===== src/rtl/press_event_decoder.sv =====
// press_event_decoder
//
// Turns the debounced button level into one of three gesture events:
// single press, double press or long press. Each event is a one-cycle
// registered pulse. All timing is counted in CLK cycles.
//
// Optional feature macro: PRESS_DECODER_REPEAT_EN
//   When defined, holding the button after a long press produces an
//   auto-repeat pulse every Repeat_Interval cycles. When undefined, the
//   repeat logic is absent and Repeat_Pulse is tied low.
//
// Parameters:
//   Long_Press_Length   - cycles held after the press to qualify as long
//   Double_Click_Window - cycles after first release in which a second
//                         press counts as a double press
//   Repeat_Interval     - cycles between auto-repeat pulses
//
// Ports:
//   CLK           in   system clock, posedge
//   Reset         in   asynchronous active-high reset
//   Button_In     in   debounced button level, synchronous to CLK
//   Single_Press  out  one-cycle pulse, single press
//   Double_Press  out  one-cycle pulse, double press
//   Long_Press    out  one-cycle pulse, long press
//   Repeat_Pulse  out  one-cycle auto-repeat pulse
//   Current_State out  debug: FSM state encoding
//   Timer         out  debug: in-state cycle counter (saturating)

module press_event_decoder #(
    parameter logic [25:0] Long_Press_Length   = 26'd50000000,
    parameter logic [25:0] Double_Click_Window = 26'd15000000,
    parameter logic [25:0] Repeat_Interval     = 26'd10000000
) (
    input  logic        CLK,
    input  logic        Reset,
    input  logic        Button_In,
    output logic        Single_Press,
    output logic        Double_Press,
    output logic        Long_Press,
    output logic        Repeat_Pulse,
    output logic [2:0]  Current_State,
    output logic [25:0] Timer
);

    typedef enum logic [2:0] {
        IDLE      = 3'd0,
        PRESSED1  = 3'd1,
        WAIT2     = 3'd2,
        PRESSED2  = 3'd3,
        HELD_LONG = 3'd4
    } state_t;

    localparam logic [25:0] TIMER_MAX = 26'h3FFFFFF;

    state_t state;
    logic   button_prev;
    logic   rise;

    // button_prev resets high so a button already held at reset release
    // is not seen as a new press.
    assign rise          = Button_In & ~button_prev;
    assign Current_State = state;

    // Gesture FSM. Timer counts cycles spent in the current state; each
    // transition branch clears it, overriding the default increment.
    always_ff @(posedge CLK or posedge Reset) begin
        if (Reset) begin
            state        <= IDLE;
            Timer        <= 26'd0;
            button_prev  <= 1'b1;
            Single_Press <= 1'b0;
            Double_Press <= 1'b0;
            Long_Press   <= 1'b0;
        end else begin
            button_prev  <= Button_In;
            Single_Press <= 1'b0;
            Double_Press <= 1'b0;
            Long_Press   <= 1'b0;
            if (Timer != TIMER_MAX) begin
                Timer <= Timer + 26'd1;
            end

            case (state)
                IDLE: begin
                    if (rise) begin
                        state <= PRESSED1;
                        Timer <= 26'd0;
                    end
                end
                PRESSED1: begin
                    if (!Button_In) begin
                        state <= WAIT2;
                        Timer <= 26'd0;
                    end else if (Timer == Long_Press_Length - 26'd1) begin
                        Long_Press <= 1'b1;
                        state      <= HELD_LONG;
                        Timer      <= 26'd0;
                    end
                end
                WAIT2: begin
                    // A second press on the expiry cycle still counts as a
                    // double press, so rise is checked first.
                    if (rise) begin
                        Double_Press <= 1'b1;
                        state        <= PRESSED2;
                        Timer        <= 26'd0;
                    end else if (Timer == Double_Click_Window - 26'd1) begin
                        Single_Press <= 1'b1;
                        state        <= IDLE;
                        Timer        <= 26'd0;
                    end
                end
                PRESSED2: begin
                    if (!Button_In) begin
                        state <= IDLE;
                        Timer <= 26'd0;
                    end
                end
                HELD_LONG: begin
                    if (!Button_In) begin
                        state <= IDLE;
                        Timer <= 26'd0;
                    end
                end
                default: begin
                    state <= IDLE;
                    Timer <= 26'd0;
                end
            endcase
        end
    end

`ifdef PRESS_DECODER_REPEAT_EN
    logic [25:0] repeat_count;

    // The repeat counter idles at zero outside HELD_LONG, which clears it
    // on entry and on exit without a separate entry detect.
    always_ff @(posedge CLK or posedge Reset) begin
        if (Reset) begin
            repeat_count <= 26'd0;
            Repeat_Pulse <= 1'b0;
        end else begin
            Repeat_Pulse <= 1'b0;
            if (state == HELD_LONG && Button_In) begin
                if (repeat_count == Repeat_Interval - 26'd1) begin
                    Repeat_Pulse <= 1'b1;
                    repeat_count <= 26'd0;
                end else begin
                    repeat_count <= repeat_count + 26'd1;
                end
            end else begin
                repeat_count <= 26'd0;
            end
        end
    end
`else
    logic unused_repeat_interval;

    assign unused_repeat_interval = ^Repeat_Interval;
    assign Repeat_Pulse           = 1'b0;
`endif

endmodule


===== config.mk =====
export PLATFORM = asap7
export DESIGN_NAME = press_event_decoder
export DESIGN_NICKNAME = d
export VERILOG_FILES = /design/src/rtl/press_event_decoder.sv
export SDC_FILE = /design/constraint.sdc
export NUM_CORES = 1
export LEC_CHECK = 0
export BUFFER_PORTS_ARGS = -buffer_cell BUFx3_ASAP7_75t_R
export CAP_MARGIN = 20
export CORE_MARGIN = 3
export CORE_UTILIZATION = 50
export CORNER = BC
export DETAILED_ROUTE_END_ITERATION = 7
export PLACE_DENSITY = 0.8
export SLEW_MARGIN = 20
export SYNTH_ARGS = -nofsm -noshare
export SYNTH_HDL_FRONTEND = slang
export SYNTH_SLANG_ARGS = --single-unit

===== constraint.sdc =====
# times in ps, capacitances in fF
create_clock -name CLK -period 390 [get_ports CLK]
set_input_delay 58.5 -clock CLK [delete_from_list [all_inputs] [get_ports CLK]]
set_output_delay 58.5 -clock CLK [all_outputs]
set_load 5 [all_outputs]

===== asap7_excerpts/config.mk =====
# From asap7/config.mk (excerpt)
# The design's config.mk overrides what is set with ?=.
export DONT_USE_CELLS          = *x1p*_ASAP7* *xp*_ASAP7*
export DONT_USE_CELLS          += SDF* ICG*
export IO_PLACER_H             ?= M4
export IO_PLACER_V             ?= M5
export PLACE_DENSITY ?= 0.60
export MIN_ROUTING_LAYER       ?= M2
export MIN_CLK_ROUTING_LAYER   ?= M4
export MAX_ROUTING_LAYER       ?= M7

===== asap7_excerpts/tech.lef =====
# From asap7/lef/asap7_tech_1x_201209.lef (excerpt)
LAYER M2
  TYPE ROUTING ;
  DIRECTION HORIZONTAL ;
  WIDTH 0.018 ;
  PITCH 0.045 0.036 ;
END M2
LAYER M3
  TYPE ROUTING ;
  DIRECTION VERTICAL ;
  PITCH 0.036 ;
  WIDTH 0.018 ;
END M3
LAYER M4
  TYPE ROUTING ;
  DIRECTION HORIZONTAL ;
  PITCH 0.048 ;
  WIDTH 0.024 ;
END M4
LAYER M5
  TYPE ROUTING ;
  DIRECTION VERTICAL ;
  PITCH 0.048 ;
  WIDTH 0.024 ;
END M5
LAYER M6
  TYPE ROUTING ;
  DIRECTION HORIZONTAL ;
  PITCH 0.064 ;
  WIDTH 0.032 ;
END M6
LAYER M7
  TYPE ROUTING ;
  DIRECTION VERTICAL ;
  PITCH 0.064 ;
  WIDTH 0.032 ;
  TYPE ROUTING ;
  DIRECTION VERTICAL ;
END M7
# From asap7/lef/asap7sc7p5t_28_R_1x_220121a.lef (excerpt)
SITE asap7sc7p5t
  CLASS CORE ;
  SIZE 0.054 BY 0.270 ;
END asap7sc7p5t

===== asap7_excerpts/setRC.tcl =====
# From asap7/setRC.tcl (excerpt)
# Resistance in kohm and capacitance in fF, per um of wire. Final timing uses extracted values instead.
set_layer_rc -layer M2 -resistance 4.62311E-02 -capacitance 1.84542E-01
set_layer_rc -layer M3 -resistance 3.63251E-02 -capacitance 1.53955E-01
set_layer_rc -layer M4 -resistance 2.03083E-02 -capacitance 1.89434E-01
set_layer_rc -layer M5 -resistance 1.93005E-02 -capacitance 1.71593E-01
set_layer_rc -layer M6 -resistance 1.18619E-02 -capacitance 1.76146E-01
set_layer_rc -layer M7 -resistance 1.25311E-02 -capacitance 1.47030E-01
set_wire_rc -signal -resistance 3.23151E-02 -capacitance 1.73323E-01
set_wire_rc -clock -resistance 5.13971E-02 -capacitance 1.44549E-01

===== asap7_excerpts/cells.lib =====
/* Excerpt of the cell library that the flow read, with its values unchanged. It holds, for a
   selection of cell families, the type with the most total area after synthesis (run 1). It also
   covers part of the worst setup path after synthesis (run 1). Delay tables are given for some arcs
   of that path, cut to the rows and columns near its slews and loads. Of an arc's conditions, only
   those that set its delay on the path are kept. All files have the units and conditions of the
   first. Everything else is left out. */
/* asap7/lib/NLDM/asap7sc7p5t_AO_RVT_FF_nldm_211120.lib.gz */
library (asap7sc7p5t_AO_RVT_FF_nldm_211120) {
  delay_model : table_lookup;
  capacitive_load_unit (1,ff);
  leakage_power_unit : "1pW";
  time_unit : "1ps";
  voltage_unit : "1V";
  input_threshold_pct_fall : 50;
  input_threshold_pct_rise : 50;
  nom_temperature : 0;
  nom_voltage : 0.77;
  output_threshold_pct_fall : 50;
  output_threshold_pct_rise : 50;
  slew_lower_threshold_pct_fall : 10;
  slew_lower_threshold_pct_rise : 10;
  slew_upper_threshold_pct_fall : 90;
  slew_upper_threshold_pct_rise : 90;
  operating_conditions (PVT_0P77V_0C) {
    process : 1;
    temperature : 0;
    voltage : 0.77;
  }
  lu_table_template (delay_template_7x7_x1) {
    variable_1 : input_net_transition;
    variable_2 : total_output_net_capacitance;
  }
  cell (AO21x1_ASAP7_75t_R) {
    area : 0.08748;
    leakage_power () {
      value : 82.0151;
    }
    pin (Y) {
      direction : output;
      function : "(A1 * A2) + (B)";
      timing () {
        related_pin : "B";
        timing_sense : positive_unate;
        timing_type : combinational;
        when : "(!A1 * A2)";
        cell_rise (delay_template_7x7_x1) {
          index_1 ("20, 40");
          index_2 ("0.72, 1.44, 2.88");
          values ( \
            "13.9533, 16.1035, 20.0729", \
            "16.7949, 18.9545, 22.9151" \
          );
        }
      }
    }
    pin (A1) {
      direction : input;
      capacitance : 0.620008;
    }
    pin (A2) {
      direction : input;
      capacitance : 0.634173;
    }
    pin (B) {
      direction : input;
      capacitance : 0.634463;
    }
  }
}
/* asap7/lib/NLDM/asap7sc7p5t_INVBUF_RVT_FF_nldm_220122.lib.gz */
library (asap7sc7p5t_INVBUF_RVT_FF_nldm_211120) {
  lu_table_template (delay_template_7x7_x1) {
    variable_1 : input_net_transition;
    variable_2 : total_output_net_capacitance;
  }
  cell (BUFx2_ASAP7_75t_R) {
    area : 0.0729;
    pin (Y) {
      direction : output;
      function : "A";
      timing () {
        related_pin : "A";
        timing_sense : positive_unate;
        timing_type : combinational;
        cell_rise (delay_template_7x7_x1) {
          index_1 ("20, 40, 80");
          index_2 ("5.76, 11.52");
          values ( \
            "23.4934, 31.2509", \
            "27.2907, 35.1222", \
            "32.3042, 40.0777" \
          );
        }
      }
    }
    pin (A) {
      direction : input;
      capacitance : 0.577042;
    }
  }
  cell (INVx1_ASAP7_75t_R) {
    area : 0.04374;
    leakage_power () {
      value : 32.6162;
    }
    pin (Y) {
      direction : output;
      function : "!A";
    }
    pin (A) {
      direction : input;
      capacitance : 0.683716;
    }
  }
}
/* asap7/lib/NLDM/asap7sc7p5t_OA_RVT_FF_nldm_211120.lib.gz */
library (asap7sc7p5t_OA_RVT_FF_nldm_211120) {
  lu_table_template (delay_template_7x7_x1) {
    variable_1 : input_net_transition;
    variable_2 : total_output_net_capacitance;
  }
  cell (OA31x2_ASAP7_75t_R) {
    area : 0.2187;
    leakage_power () {
      value : 137.086;
    }
    pin (Y) {
      direction : output;
      function : "(A1 * B1) + (A2 * B1) + (A3 * B1)";
      timing () {
        related_pin : "B1";
        timing_sense : positive_unate;
        timing_type : combinational;
        when : "(A1 * !A2 * !A3)";
        cell_rise (delay_template_7x7_x1) {
          index_1 ("5, 10");
          index_2 ("1.44, 2.88, 5.76");
          values ( \
            "21.1732, 23.9734, 28.6372", \
            "22.1889, 24.9724, 29.6398" \
          );
        }
      }
    }
    pin (A1) {
      direction : input;
      capacitance : 0.976859;
    }
    pin (A2) {
      direction : input;
      capacitance : 0.981166;
    }
    pin (A3) {
      direction : input;
      capacitance : 1.15869;
    }
    pin (B1) {
      direction : input;
      capacitance : 0.556164;
    }
  }
}
/* asap7/lib/NLDM/asap7sc7p5t_SIMPLE_RVT_FF_nldm_211120.lib.gz */
library (asap7sc7p5t_SIMPLE_RVT_FF_nldm_250407) {
  lu_table_template (delay_template_7x7) {
    variable_1 : input_net_transition;
    variable_2 : total_output_net_capacitance;
  }
  cell (AND3x1_ASAP7_75t_R) {
    area : 0.08748;
    pin (Y) {
      direction : output;
      function : "(A * B * C)";
      timing () {
        related_pin : "B";
        timing_sense : positive_unate;
        timing_type : combinational;
        cell_rise (delay_template_7x7) {
          index_1 ("20, 40");
          index_2 ("2.88, 5.76");
          values ( \
            "26.653, 34.652", \
            "29.5257, 37.6974" \
          );
        }
      }
    }
    pin (A) {
      direction : input;
      capacitance : 0.653322;
    }
    pin (B) {
      direction : input;
      capacitance : 0.612447;
    }
    pin (C) {
      direction : input;
      capacitance : 0.645417;
    }
  }
  cell (OR4x1_ASAP7_75t_R) {
    area : 0.10206;
    cell_leakage_power : 68.2901;
    leakage_power () {
      value : 68.2901;
    }
    pin (Y) {
      direction : output;
      function : "(A) + (B) + (C) + (D)";
      timing () {
        related_pin : "A";
        timing_sense : positive_unate;
        timing_type : combinational;
        cell_fall (delay_template_7x7) {
          index_1 ("20, 40");
          index_2 ("0.72, 1.44");
          values ( \
            "25.4538, 28.3186", \
            "30.3312, 33.297" \
          );
        }
      }
    }
    pin (A) {
      direction : input;
      capacitance : 0.65693;
    }
    pin (B) {
      direction : input;
      capacitance : 0.613645;
    }
    pin (C) {
      direction : input;
      capacitance : 0.612334;
    }
    pin (D) {
      direction : input;
      capacitance : 0.630443;
    }
  }
}
/* asap7/lib/NLDM/asap7sc7p5t_SEQ_RVT_FF_nldm_220123.lib */
library (asap7sc7p5t_SEQ_RVT_FF_nldm_220123) {
  lu_table_template (delay_template_7x7) {
    variable_1 : input_net_transition;
    variable_2 : total_output_net_capacitance;
  }
  cell (DFFASRHQNx1_ASAP7_75t_R) {
    area : 0.37908;
    leakage_power () {
      value : 190.671;
    }
    pin (QN) {
      direction : output;
      function : "IQN";
      timing () {
        related_pin : "CLK";
        timing_sense : non_unate;
        timing_type : rising_edge;
        cell_fall (delay_template_7x7) {
          index_1 ("5, 10");
          index_2 ("1.44, 2.88, 5.76");
          values ( \
            "40.4407, 46.7566, 56.3899", \
            "41.9779, 48.2945, 57.9249" \
          );
        }
      }
    }
    pin (CLK) {
      direction : input;
      capacitance : 0.503152;
    }
    pin (D) {
      direction : input;
      capacitance : 0.623429;
    }
    pin (RESETN) {
      direction : input;
      capacitance : 0.802909;
    }
    pin (SETN) {
      direction : input;
      capacitance : 1.16446;
    }
    ff (IQN,IQNN) {
      clear : "!SETN";
      clocked_on : "CLK";
      next_state : "!D";
      preset : "!RESETN";
    }
  }
}

-- Use of the excerpt's cells after synthesis (run 1)
- cells by type (cell type ; number ; area (um^2)):
    DFFASRHQNx1 ; 33 ; 12.510
    OA31x2 ; 25 ; 5.468
    AO21x1 ; 26 ; 2.274
    INVx1 ; 35 ; 1.531
    OR4x1 ; 13 ; 1.327
    BUFx2 ; 9 ; 0.656
    AND3x1 ; 4 ; 0.350
    other types (23) ; 92 ; 9.827
    total ; 237 ; 33.942

-- Cell delays on the worst setup path before layout (run 1)
OpenSTA, ideal clock, no wires.
- kind: register -> register
- clock arrival at the launching flip-flop: 0.0 ps
- arcs (cell type ; pins ; edges ; input transition (ps) ; load capacitance (fF) ; cell delay (ps)):
    DFFASRHQNx1 ; CLK->QN ; rise->fall ; 0.0 ; 4.82 ; 51.7
    OR4x1 ; A->Y ; fall->fall ; 36.0 ; 0.58 ; 28.8
    BUFx2 ; A->Y ; fall->fall ; 9.6 ; 7.29 ; 22.8
    NOR2x1 ; A->Y ; fall->rise ; 21.0 ; 2.89 ; 16.4
    AND3x1 ; B->Y ; rise->rise ; 21.4 ; 2.95 ; 27.1
    BUFx2 ; A->Y ; rise->rise ; 22.2 ; 6.25 ; 24.6
    AO21x1 ; B->Y ; rise->rise ; 21.6 ; 0.56 ; 13.7
    OA31x2 ; B1->Y ; rise->rise ; 6.9 ; 0.62 ; 20.0
- arrival time: 204.9 ps
- required time: 375.2 ps
- setup slack: 170.3 ps

==> qor.csv, run 1 <==
metric,value,unit
TritonCTS buffer count,5,
Setup WS pre-CTS,118,ps
CTS tree,built,
MaxCap Viol Count,0,
Iter 0 DRT Violations,22,
DRC viols,0,
post-CTS setup buffers,0,
routability congestion estimate,0.526,
GR Overflow Total,0,
Register-to-Register Setup Slack,108,ps
largest net degree at the start of global routing,34,
crit share post-route,72.3,%
DIE AREA,203,um2
Pleak,21.4,nW
Post-Syn Area,33.9,um2
detailed-route wire length per cell,1.97,um
first-pass detailed-route iteration total,2,
worst setup margin,108,ps
M2 wire length,253,um
RSZ-0062 raised after global routing,false,
startpoint of the worst hold path,Button_In,
Fin. Hold Viols,0,
final setup fails,0,
Total Neg Setup Slack,0,ps
CP cell instances,OR5x1 > NOR3x1 > BUFx3 > AND3x1 > OR2x2 > OA31x2,
M3 wire length,334,um
worst-margin pin slew,213,ps
final wirelength,693,um
fin. max-slew vios,0,
CP Capture Type,register,
Hold Crit Class,input pin to register,
crit-path leading delay family,simple AND/OR/NAND/NOR gates,
core box area,64.3,um2
setup skew after layout,3.38,ps
cell depth of the worst hold path,1,
Hold Slack,19.7,ps
top layer in use,M5,
Die W,14.2,um
Row Count,29,
first-pass GRT wire length,1070,um
Slew HR,33.5,%
"slowest stage delay, CP",68,ps
P&R area growth vs syn,15.2,%
Fmax,3.55,GHz
Final Cell Area,39.1,um2
Yosys reg bits,33,
count of cell types in the netlist,30,
Hold Path Sink,button_prev,
sequential share of the synthesized area,36.9,%
worst setup path category,register to register,
"Slowest-stage cell, CP",AND3x1,
Final ANT Viol Nets,0,
synthesized instance count,237,
layout cell share with drive strength beyond 1,33.4,%
CTS sink cnt,33,
cells on worst reg2reg path,6,
crit path launch,Timer[8],
post-CTS sizing,0,
clock root cell,BUFx2,
Tmin final,282,ps
Final HPWL DP,514,um
vias in the first global route,2135,
final core utilization,60.9,%
"commonest non-fill, non-tap cells in the layout","35 x INVx1, 35 x BUFx3, 33 x DFFASRHQNx1, 33 x TIEHIx1, 26 x AO21x1",
Worst Path Required,414,ps
Initial Util,52.8,%
port buffer count,34,
Worst Path Buf+Inv,1,
peak supply drop,1600,uV
H-tree depth,2,
origin of the critical flop-to-flop path,Timer[8],
Yosys warnings,1,
DP Area,38.2,um2
crit path launch type,register,
clock transition at the registers of the reported paths,24,ps
clk buf depth,2,
crit path max fanout,23,
cts hold-fix bufs,0,
DR vias/cell,6.64,
Die H,14.2,um
Fill cells,358,
Power Dens Cells,6950,nW/um2
Vias,2331,
Ant. Diodes,0,
insertion delay to the later sink of the worst-skew pair,38,ps
Critical Path AT,306,ps
GRT Total Usage,4.13,%
Final nets,295,
I/O pin count,36,
Syn Area/Cell,0.143,um2
M4 wire length,78,um
worst r2r dst,Timer[3],
status,finished clean,
how the worst max path moves through the flow:
stage / slack [ps] / depth (start not counted) / to
after floorplan: 170 / 7 / Timer[15]
after global placement: 121 / 6 / Timer[12]
after detailed placement: 118 / 6 / Timer[12]
after CTS: 114 / 6 / Timer[12]
after global routing: 102 / 6 / Timer[3]
final: 108 / 6 / Timer[3]
cells in the mapped netlist:
| cell type | number | area share (%) |
|---|---|---|
| OR3x1 | 12 | 3.1 |
| OR4x1 | 13 | 3.9 |
| OA33x2 | 1 | 0.43 |
| OAI22x1 | 1 | 0.43 |
| OR2x2 | 12 | 3.1 |
| BUFx2 | 9 | 1.9 |
| INVx1 | 35 | 4.5 |
| BUFx6f | 6 | 2.6 |
| AOI21x1 | 1 | 0.34 |
| DFFASRHQNx1 | 33 | 37 |
| OA31x2 | 25 | 16 |
| TIELOx1 | 1 | 0.13 |
| AO31x2 | 2 | 1.4 |
| AO21x1 | 26 | 6.7 |
| NOR2x1 | 9 | 2.3 |
| BUFx3 | 4 | 1.0 |
| NAND3x1 | 1 | 0.47 |
| NOR3x1 | 1 | 0.47 |
| TIEHIx1 | 1 | 0.13 |
| AND2x4 | 1 | 0.43 |
| XNOR2x2 | 5 | 2.4 |
| OA21x2 | 4 | 1.2 |
| AND2x2 | 4 | 1.0 |
| NAND2x1 | 9 | 2.3 |
| AND5x1 | 1 | 0.34 |
| AND4x1 | 3 | 0.90 |
| AND3x1 | 4 | 1.0 |
| OA211x2 | 1 | 0.34 |
| OR5x1 | 4 | 1.4 |
| OAI21x1 | 8 | 2.7 |
per-layer routing:
layer  up-vias  track usage [%]
M5           0             1.17
M4          22             2.06
M2        1277             8.59
M7           -                0
M3         136             8.25
M1         896                -
M6           0                0
report_power, final:
part           leakage (nW)  internal (W)  switching, W
Clock                 0.718     0.0000549     0.0000432
Combinational          17.4     0.0000333     0.0000458
Sequential             3.36     0.0000857    0.00000880
layout make-up:
cell class / instances / area [um2] / area share (%)
multi-input cells: 148 / 17.9 / 45.8
inverters: 35 / 1.53 / 3.91
clock buffers: 8 / 0.904 / 2.31
well taps: 58 / 1.69 / 4.32
tie cells: 34 / 1.49 / 3.80
repair buffers: 35 / 3.06 / 7.83
flip-flops and latches: 33 / 12.5 / 32.0
kinds of logic (layout without fill, tap and decap cells):
kind of cell           after synthesis  in the layout  synth area share [%]
AO/OA/AOI/OAI                       69             69                  29.7
XOR/XNOR                             5              5                  2.36
buffers and inverters               54             78                  10.1
flip-flops                          33             33                  36.9
other                                2             34                 0.258
AND/OR/NAND/NOR                     74             74                  20.8
per-stage QoR:
| stage | instances | total power [W] |
|---|---|---|
| CTS | 351 | 0.000274 |
| global placement | 343 | 0.000176 |
| floorplan | 269 | 0.000166 |
| detailed placement | 343 | 0.000177 |
| global route | 351 | 0.000280 |
| finish | 351 | 0.000272 |
state kept, by name (all words and copies together) (netlist names):
name           cells
Current_State      3
Double_Press       1
Long_Press         1
Single_Press       1
Timer             26
button_prev        1
(Power assumes the default switching activity.)
==> run 2: changes to the inputs <==
- ABC_AREA: default -> 1
- clock period: 390 -> 265 ps (I/O delays scaled with it)
==> run 2 against run 1 <==
  * Fmax is 20% higher
  * Clock skew is 0.34 ps lower
  * Synthesized cell count is 22% higher
  * Sequential cell count stayed put
  * Via count is 3.9% higher
  * Die area is 6.1% higher
  * Critical path type unchanged
  * Largest cell class unchanged
  * Largest power group is now combinational cells
  * Highest routed layer unchanged
==> qor.csv, run 2 <==
metric,value,unit
status,finished clean,
DIE AREA,215,um2
clock root cell,BUFx2,
"Slowest-stage cell, CP",DFFASRHQNx1,
"commonest non-fill, non-tap cells in the layout","45 x NAND2x1, 41 x INVx1, 39 x NOR2x1, 39 x BUFx3",
Final Cell Area,43.3,um2
final setup fails,0,
Internal,0.000269,W
"commonest non-fill, non-tap cell in the layout",NAND2x1,
H-tree depth,2,
Power Dens Cells,12100,nW/um2
TritonCTS buffer count,5,
Yosys reg bits,33,
Initial Util,52.0,%
CTS sink cnt,33,
RSZ-0062 raised after global routing,false,
M4 wire length,70,um
Tmin final,235,ps
Fmax,4.26,GHz
Clock power frac,20.4,%
Post-synth top flop,DFFASRHQNx1,
Vias,2421,
GR Overflow Total,0,
Seq. cell area,12.5,um2
crit path launch type,register,
CTS tree,built,
multi-input logic area,21.1,um2
Die H,14.7,um
origin of the critical flop-to-flop path,Timer[0],
MaxCap Viol Count,0,
Levels on crit path,10,
synthesized instance count,289,
clock transition at the registers of the reported paths,22,ps
CP cell instances,NOR2x2 > NAND2x2 > NOR2x2 > NAND2x2 > INVx2 > NAND2x2 > NOR2x2 > BUFx3 > AOI21x1 > NOR2x2,
count of cell types in the netlist,32,
most instantiated cells after synthesis,"45 x NAND2x1, 41 x INVx1, 39 x NOR2x1",
Hold Crit Class,input pin to register,
asr flop ratio synth,100,%
Fill cells,405,
DP Area,42.6,um2
fin. max-slew vios,0,
GRT Total Usage,4.24,%
Top reg by flops,Timer,
"slowest stage delay, CP",57,ps
"most used cell, CP",NOR2x2,
Switching Power,0.000254,W
Row Count,31,
Register-to-Register Setup Slack,30,ps
Yosys warnings,1,
peak supply drop,2940,uV
routability congestion estimate,0.574,
DRC viols,0,
Post-Syn Area,37.6,um2
crit path to,Timer[23],
Synth top area share,33.3,%
CP Capture Type,register,
first-pass detailed-route iteration total,4,
DR vias/cell,5.76,
cell taking the most area after synthesis,DFFASRHQNx1,
sequential share of power,30.8,%
power share of the combinational group,48.7,%
Final nets,361,
Worst Path Required,298,ps
layout cell share with drive strength beyond 1,29.1,%
vias in the first global route,2371,
M3 wire length,355,um
cell depth of the worst hold path,2,
largest cells by area after synthesis,"DFFASRHQNx1 33%, NAND2x1 10%, NOR2x2 10%",
Fin. Hold Viols,0,
port buffer count,34,
clk buf depth,2,
Ant. Diodes,0,
crit share post-route,88.6,%
detailed-route wire length per cell,1.70,um
first-pass GRT wire length,1180,um
Total Neg Setup Slack,0,ps
crit path launch,Timer[0],
Syn Area/Cell,0.130,um2
post-CTS setup buffers,0,
Sw Share,48.6,%
worst setup path category,register to register,
Pleak,22.6,nW
insertion delay to the later sink of the worst-skew pair,37,ps
setup skew after layout,3.04,ps
sequential share of the synthesized area,33.3,%
I/O pin count,36,
crit-path leading delay family,simple AND/OR/NAND/NOR gates,
worst-margin pin slew,96.7,ps
cells on worst reg2reg path,10,
Worst Path Buf+Inv,2,
Critical Path AT,268,ps
most common cell in the netlist,NAND2x1,
P&R area growth vs syn,15.3,%
startpoint of the worst hold path,Button_In,
Final HPWL DP,618,um
worst r2r dst,Timer[23],
core box area,72.3,um2
Slew HR,69.8,%
max reg flops,26,
crit path max fanout,12,
final wirelength,712,um
Iter 0 DRT Violations,27,
largest net degree at the start of global routing,20,
Die W,14.7,um
Final ANT Viol Nets,0,
M2 wire length,270,um
==> run 2: cell count changes after synthesis, sizes merged, moves of 8 or more <==
cell / previous run / this run
BUF: 19 / 11
NOR2: 9 / 65
OR4: 13 / 3
AO21: 26 / 3
OR3: 12 / 1
AOI21: 1 / 21
OA31: 25 / 0
INV: 35 / 47
NAND2: 9 / 50
==> run 2: how the worst min path moves through the flow <==
| stage | endpoint |
|---|---|
| after floorplan | button_prev |
| after global placement | button_prev |
| after detailed placement | button_prev |
| after CTS | button_prev |
| after global routing | button_prev |
| final | button_prev |
==> run 2: power groups by stage <==
stage | logic, W | registers [W] | clock network (W)
3_5_place_dp | 0.000258 | 0.000165 | 0
4_1_cts | 0.000259 | 0.000162 | 0.000109
3_3_place_gp | 0.000258 | 0.000165 | 0
2_1_floorplan | 0.000239 | 0.000163 | 0
6_report | 0.000255 | 0.000161 | 0.000107
5_1_grt | 0.000268 | 0.000162 | 0.000116
==> run 2: cell type report <==
type | instances | area share [%]
Multi-Input combinational cell | 196 | 48.7
Sequential cell | 33 | 28.9
Timing Repair Buffer | 41 | 8.38
Inverter | 47 | 5.05
Tap cell | 62 | 4.17
Tie cell | 34 | 3.43
Clock buffer | 7 | 1.41
==> run 2: repair_timing <==
action                                 in CTS  in global routing
resized for setup                           0                  0
endpoints found under the hold margin       0                  1
hold buffers                                0                  1
==> run 2: metal layers <==
| layer | track usage [%] | part of all wire [%] | vias to the layer above |
|---|---|---|---|
| M3 | 8.61 | 50 | 106 |
| M2 | 8.96 | 38 | 1307 |
| M1 | - | - | 986 |
| M6 | 0 | 0 | 0 |
| M7 | 0 | 0 | - |
| M4 | 2.05 | 9.8 | 22 |
| M5 | 0.900 | 2.2 | 0 |
==> run 2: kinds of logic after synthesis <==
| group | after synthesis | share of synthesized area (%) |
|---|---|---|
| AOI/OAI and AO/OA | 41 | 12.6 |
| xor gates and xnor gates | 2 | 0.854 |
| buffers and inverters | 58 | 10.3 |
| DFF | 33 | 33.3 |
| other | 2 | 0.233 |
| and+or+nand+nor | 153 | 42.7 |
==> run 2: stage by stage <==
step	std cells	power (W)	utilization (%)	worst slack [ps]	hold slack, ps
after floorplan	321	0.000402	-	45.1	29.8
after global placement	412	0.000423	59.0	41.2	43.0
after detailed placement	412	0.000424	59.0	35.9	43.0
after CTS	419	0.000529	59.8	32.1	0.275
after global routing	420	0.000546	59.9	22.2	10.6
final	420	0.000524	59.9	30.2	13.7
